`config.mk`:
```
export PLATFORM = ihp-sg13g2
export DESIGN_NAME = rom_alu_regfile
export DESIGN_NICKNAME = d
export VERILOG_FILES = /design/src/rtl/rom_alu_pkg.sv /design/src/rtl/sys_rom.sv /design/src/rtl/rom_alu_regfile.sv
export SDC_FILE = /design/constraint.sdc
export NUM_CORES = 1
export LEC_CHECK = 0
export BUFFER_PORTS_ARGS = -buffer_cell sg13g2_buf_2
export CORE_UTILIZATION = 60
export CTS_BUF_LIST = sg13g2_buf_16
export CTS_CLUSTER_SIZE = 7
export DETAILED_ROUTE_END_ITERATION = 10
export GPL_TIMING_DRIVEN = 0
export PLACE_DENSITY = 0.82
export SYNTH_ARGS = -nofsm -noshare
export SYNTH_HDL_FRONTEND = slang
export SYNTH_HIERARCHICAL = 1
export SYNTH_SLANG_ARGS = --single-unit
```
`constraint.sdc`:
```
create_clock -name clk -period 4.31 [get_ports clk]
set_input_delay 0.431 -clock clk [delete_from_list [all_inputs] [get_ports clk]]
set_output_delay 0.431 -clock clk [all_outputs]
set_load 0.01 [all_outputs]
```
`src/rtl/rom_alu_pkg.sv`:
```
// Shared definitions for the ROM -> ALU -> register-file datapath:
// op encodings, sequencer state encodings and the default ROM contents.
package rom_alu_pkg;

    localparam logic [1:0] OP_ADD  = 2'b00;
    localparam logic [1:0] OP_SUB  = 2'b01;
    localparam logic [1:0] OP_MUL  = 2'b10;
    localparam logic [1:0] OP_PASS = 2'b11;

    typedef enum logic [2:0] {
        S_IDLE = 3'd0,
        S_RD_A = 3'd1,
        S_RD_B = 3'd2,
        S_EXEC = 3'd3,
        S_WB   = 3'd4
    } state_t;

    // Default ROM table; any address beyond the table reads zero.
    function automatic int unsigned rom_word(input int unsigned a);
        case (a)
            32'd0:   return 32'd0;
            32'd1:   return 32'd12;
            32'd2:   return 32'd6;
            32'd3:   return 32'd7;
            32'd4:   return 32'd8;
            32'd5:   return 32'd1;
            32'd6:   return 32'd13;
            32'd7:   return 32'd14;
            default: return 32'd0;
        endcase
    endfunction

endpackage

```
`src/rtl/sys_rom.sv`:
```
// Synchronous-read ROM with registered output, filled from the default
// table in rom_alu_pkg. Values are truncated/zero-extended to DATA_W.
module sys_rom
    import rom_alu_pkg::*;
#(
    parameter int DATA_W = 4,
    parameter int ADDR_W = 3
) (
    input  logic              clk,
    input  logic              rst,
    input  logic [ADDR_W-1:0] addr,
    output logic [DATA_W-1:0] q
);

    // Registered read: data for addr appears after the next rising edge.
    always_ff @(posedge clk or negedge rst) begin
        if (!rst) begin
            q <= '0;
        end else begin
            q <= DATA_W'(rom_word(32'(addr)));
        end
    end

endmodule

```
`src/rtl/rom_alu_regfile.sv`:
```
// ROM -> ALU -> register-file datapath driven by a five-state sequencer.
// Optional feature macro: SUB_SAT_EN (subtract clamps to zero when B > A;
// without it subtract wraps modulo 2**RES_W).
//
// Handshake: start is sampled only while the sequencer is IDLE; a sampled
// start latches op/addr1/addr2/dest_addr and raises busy at that edge (k).
// done is a single-cycle pulse asserted at edge k+4 together with the result
// and register-file write, and busy drops at the same edge. A start seen while
// busy is dropped, not queued. The earliest next accepted start is edge k+5.
module rom_alu_regfile
    import rom_alu_pkg::*;
#(
    parameter int  DATA_W = 4,
    parameter int  ADDR_W = 3,
    parameter int  RF_AW  = 3,
    localparam int RES_W  = 2 * DATA_W
) (
    input  logic              clk,
    input  logic              rst,
    input  logic              start,
    input  logic [1:0]        op,
    input  logic [ADDR_W-1:0] addr1,
    input  logic [ADDR_W-1:0] addr2,
    input  logic [RF_AW-1:0]  dest_addr,
    input  logic [RF_AW-1:0]  rd_addr,
    output logic [RES_W-1:0]  rd_data,
    output logic [RES_W-1:0]  result,
    output logic              busy,
    output logic              done,
    output state_t            state
);

    state_t             state_q, state_d;
    logic               accept;
    logic [1:0]         op_q;
    logic [ADDR_W-1:0]  addr1_q, addr2_q;
    logic [RF_AW-1:0]   dest_q;
    logic [ADDR_W-1:0]  rom_addr;
    logic [DATA_W-1:0]  rom_q;
    logic [DATA_W-1:0]  a_q;
    logic [RES_W-1:0]   a_ext, b_ext;
    logic [RES_W-1:0]   alu_res, alu_q;
    logic [RES_W-1:0]   rf [2**RF_AW];

    sys_rom #(
        .DATA_W (DATA_W),
        .ADDR_W (ADDR_W)
    ) u_rom (
        .clk  (clk),
        .rst  (rst),
        .addr (rom_addr),
        .q    (rom_q)
    );

    // Sequencer state register.
    always_ff @(posedge clk or negedge rst) begin
        if (!rst) begin
            state_q <= S_IDLE;
        end else begin
            state_q <= state_d;
        end
    end

    // Next-state logic, request acceptance and ROM address selection.
    always_comb begin
        state_d  = state_q;
        accept   = 1'b0;
        rom_addr = addr1_q;
        case (state_q)
            S_IDLE: begin
                if (start) begin
                    accept  = 1'b1;
                    state_d = S_RD_A;
                end
            end
            S_RD_A: begin
                rom_addr = addr1_q;
                state_d  = S_RD_B;
            end
            S_RD_B: begin
                rom_addr = addr2_q;
                state_d  = S_EXEC;
            end
            S_EXEC:  state_d = S_WB;
            S_WB:    state_d = S_IDLE;
            default: state_d = S_IDLE;
        endcase
    end

    // ALU on zero-extended operands: A is held in a_q, B is the live ROM output.
    always_comb begin
        a_ext = {{(RES_W-DATA_W){1'b0}}, a_q};
        b_ext = {{(RES_W-DATA_W){1'b0}}, rom_q};
        case (op_q)
            OP_ADD: alu_res = a_ext + b_ext;
`ifdef SUB_SAT_EN
            OP_SUB: alu_res = (b_ext > a_ext) ? '0 : (a_ext - b_ext);
`else
            OP_SUB: alu_res = a_ext - b_ext;
`endif
            OP_MUL: alu_res = a_ext * b_ext;
            default: alu_res = a_ext;
        endcase
    end

    // Request latch, operand capture, ALU register and handshake outputs.
    always_ff @(posedge clk or negedge rst) begin
        if (!rst) begin
            op_q    <= OP_ADD;
            addr1_q <= '0;
            addr2_q <= '0;
            dest_q  <= '0;
            a_q     <= '0;
            alu_q   <= '0;
            result  <= '0;
            busy    <= 1'b0;
            done    <= 1'b0;
        end else begin
            done <= 1'b0;
            if (accept) begin
                op_q    <= op;
                addr1_q <= addr1;
                addr2_q <= addr2;
                dest_q  <= dest_addr;
                busy    <= 1'b1;
            end
            if (state_q == S_RD_B) begin
                a_q <= rom_q;
            end
            if (state_q == S_EXEC) begin
                alu_q <= alu_res;
            end
            if (state_q == S_WB) begin
                result <= alu_q;
                done   <= 1'b1;
                busy   <= 1'b0;
            end
        end
    end

    // Register file: cleared on reset, written once per request on leaving WB.
    always_ff @(posedge clk or negedge rst) begin
        if (!rst) begin
            for (int i = 0; i < 2**RF_AW; i++) begin
                rf[i] <= '0;
            end
        end else if (state_q == S_WB) begin
            rf[dest_q] <= alu_q;
        end
    end

    assign rd_data = rf[rd_addr];
    assign state   = state_q;

endmodule

```
==> flow_summary.ini <==
[pwr]
p_per_area_mw_per_mm2 = 368.8
vdd_ir_drop_max_uv = 3192
leakage_nw = 382.0

[place]
placed_area_mm2 = 0.01057
place_congestion = 0.5082
numPortBuffers = 34
dp_hpwl_mm = 13.31
place_inst = 555

[cts]
clk_pin_slew_worst_paths_ns = 0.03
postCtsHoldBufs = 0
worstSkewPairLatency_ns = 0.22
clock_path_buffers = 2
cts.sinks = 104
cts_made_buffers = 17
cts-root-buf = buf_16
cts_setup_buffers = 0
cts_tree = done
cts_resized = 0
htreeDepth = 4

[sta]
fin_hold_ws_ns = 0.2903
hold_violations = 0
relSlewSlack = 0.8286
tightestPinTransition_ns = 0.4297
setup_viol = 0
drv_fanout = 1
finClkSkew_ns = 0.009776
rsz0062_at_grt = no
period_needed_ns = 2.277
fmax_mhz = 439.2
finalMaxSlewViolations = 0
fin_setup_tns_ns = 0
post-route-period-util = 0.5283

[final_layout]
nNetsFinal = 591
antenna_cells = 0
fill_cells = 638
layout-drive-gt1-share = 0.1155
fin_util = 0.7124
area_delta_synth_final_pct = 14.50
fin_cells = 580
fin_area_mm2 = 0.01139

[critical_path]
worstPathArrival_ns = 1.85
crit_buf_inv = 4
path_cells = buf_1 > buf_2 > buf_1 > mux4_1 > mux2_1 > buf_2
critPathRequiredTime_ns = 3.88
end_kind = output pin
cp_top_family = buffers and inverters
rr_endpoint = alu_q[7]$_DFFE_PN0P_
r2r-start = a_q[1]$_DFFE_PN0P_
start_kind = primary input
cpPeakStageDelay_ns = 0.37
crit_type = primary input to output pin
crit_cells = 6
reg2reg_depth = 11
crit_fanout = 8
r2r_slack_ns = 2.44
crit_path_top_delay_cell = buf_1
critPathLaunch = rd_addr[2]

[global_route]
gr-total-overflow = 0
grt_max_degree = 17
grt_pass1_wl_mm = 28.60
grtUsageTotal = 0.09425
antenna_found_initial = 0
grt_pass1_vias = 4163

[min_path]
hold_path_end = state[1]$_DFFE_PN0P_
min-delay-start = state[2]$_DFFE_PN0P_
hp-class = register to register
hold_depth = 1

[logic_synthesis]
ys_types = 30
synth_seq_cells = 104
synth-simple-area-share = 0.09139
yosysTopAreaCell = dfrbpq_1
synth-xor-area-share = 0.03211
synth_comb_area_leader = multiplexers
ys_seq_area_frac = 0.5122
synth-compound-area-share = 0.07350
syn_area_mm2 = 0.009947
yosysWarningCount = 4
syn_inst = 477
muxShareOfSynthArea = 0.2328
syn-num-nets = 494
netlist_top_cells_area = dfrbpq_1, mux2_1, mux4_1, o21ai_1, nand2_1
yosys.area.top_type_share = 0.5122
syn-mean-instance-area_um2 = 20.85

[drt]
routedWlPerCell_um = 30.65
num_vias = 4005
drc = 0
wirelength_mm = 17.78
avgViaCountPerCell = 6.905
drtIter0Drc = 229
drt_first_pass_iters = 4
drt.antenna.violating_nets = 0

[floorplanning]
ioPinCount = 38
core_mm2 = 0.01599
fp-row-count = 33
die_h_um = 163.8
start_util = 0.6222
die_width_um = 163.8
die_area_mm2 = 0.02682
nWellTaps = 0

[outcome]
violations = fanout limit
status = complete, but fails checks

[flow_run]
drv_cap = 0
where the power goes:
| group | switching [mW] | internal [mW] |
|---|---|---|
| Combinational | 0.671 | 0.675 |
| Sequential | 0.144 | 1.85 |
| Clock | 0.282 | 0.575 |
flip-flops by register name, summed over array words and instances (netlist names):
| signal | cells |
|---|---|
| a_q | 4 |
| rf | 64 |
| op_q | 2 |
| done | 1 |
| u_rom/q | 4 |
| state | 3 |
| addr2_q | 3 |
| busy | 1 |
| alu_q | 8 |
| dest_q | 3 |
| result | 8 |
| addr1_q | 3 |
synth_stat cells, drive strengths merged:
library cell	number
a21o	9
nand3b	4
nand2	36
inv	18
nand3	4
a22oi	5
dfrbpq	104
a21oi	14
o21ai	32
and3	1
mux2	94
mux4	16
xor2	6
nor2b	4
xnor2	16
nand2b	12
and2	9
or3	3
or2	1
a221oi	10
nor3	9
nor2	17
buf	47
nor4	3
nand4	3
layer usage:
| layer | part of all wire | track usage | vias to the layer above | wire (um) |
|---|---|---|---|---|
| Metal5 | 0.00022 | 0 | - | 4 |
| Metal4 | 0.034 | 0.003938 | 3 | 606 |
| Metal3 | 0.42 | 0.1365 | 125 | 7440 |
| Metal2 | 0.55 | 0.2497 | 1898 | 9728 |
| Metal1 | - | - | 1979 | - |
cell families after synthesis:
family / count (synthesis)
AOI/OAI and AO/OA: 70
xor gates and xnor gates: 22
and+or+nand+nor: 106
buffers and inverters: 65
muxes: 110
DFF: 104
how the worst max path moves through the flow:
stage	slack (ns)	end
6_report	2.03	rd_data[5]
4_1_cts	2.05	rd_data[5]
3_3_place_gp	2.32	rd_data[0]
5_1_grt	1.97	rd_data[4]
3_5_place_dp	2.05	rd_data[5]
2_1_floorplan	2.54	rd_data[0]
through the flow:
| stage | power (mW) | setup slack [ns] |
|---|---|---|
| after floorplan | 2.953 | 2.540 |
| after global placement | 3.217 | 2.318 |
| after detailed placement | 3.329 | 2.051 |
| after CTS | 4.201 | 2.050 |
| after global routing | 4.399 | 1.974 |
| final | 4.200 | 2.033 |
layout make-up:
| cell class | instances | area, um2 | area share |
|---|---|---|---|
| Multi-Input combinational cell | 308 | 4275 | 0.3753 |
| Timing Repair Buffer | 78 | 627.8 | 0.05512 |
| Clock buffer | 17 | 771.1 | 0.06771 |
| Sequential cell | 104 | 5095 | 0.4473 |
| Buffer | 47 | 479.0 | 0.04206 |
| Clock inverter | 8 | 43.55 | 0.003823 |
| Inverter | 18 | 97.98 | 0.008603 |
cells in the final DEF, fill, tap and decap left out, drive strengths merged:
master	n
o21ai	32
and2	9
xor2	6
a21oi	14
a221oi	10
a21o	9
nor3	9
nor4	3
buf	142
nand2	36
nand2b	12
or2	1
xnor2	16
mux2	94
mux4	16
inv	26
and3	1
or3	3
dfrbpq	104
nand3	4
nor2	17
a22oi	5
nand3b	4
nor2b	4
nand4	3
Note: power is estimated with default switching activity, not from simulation.
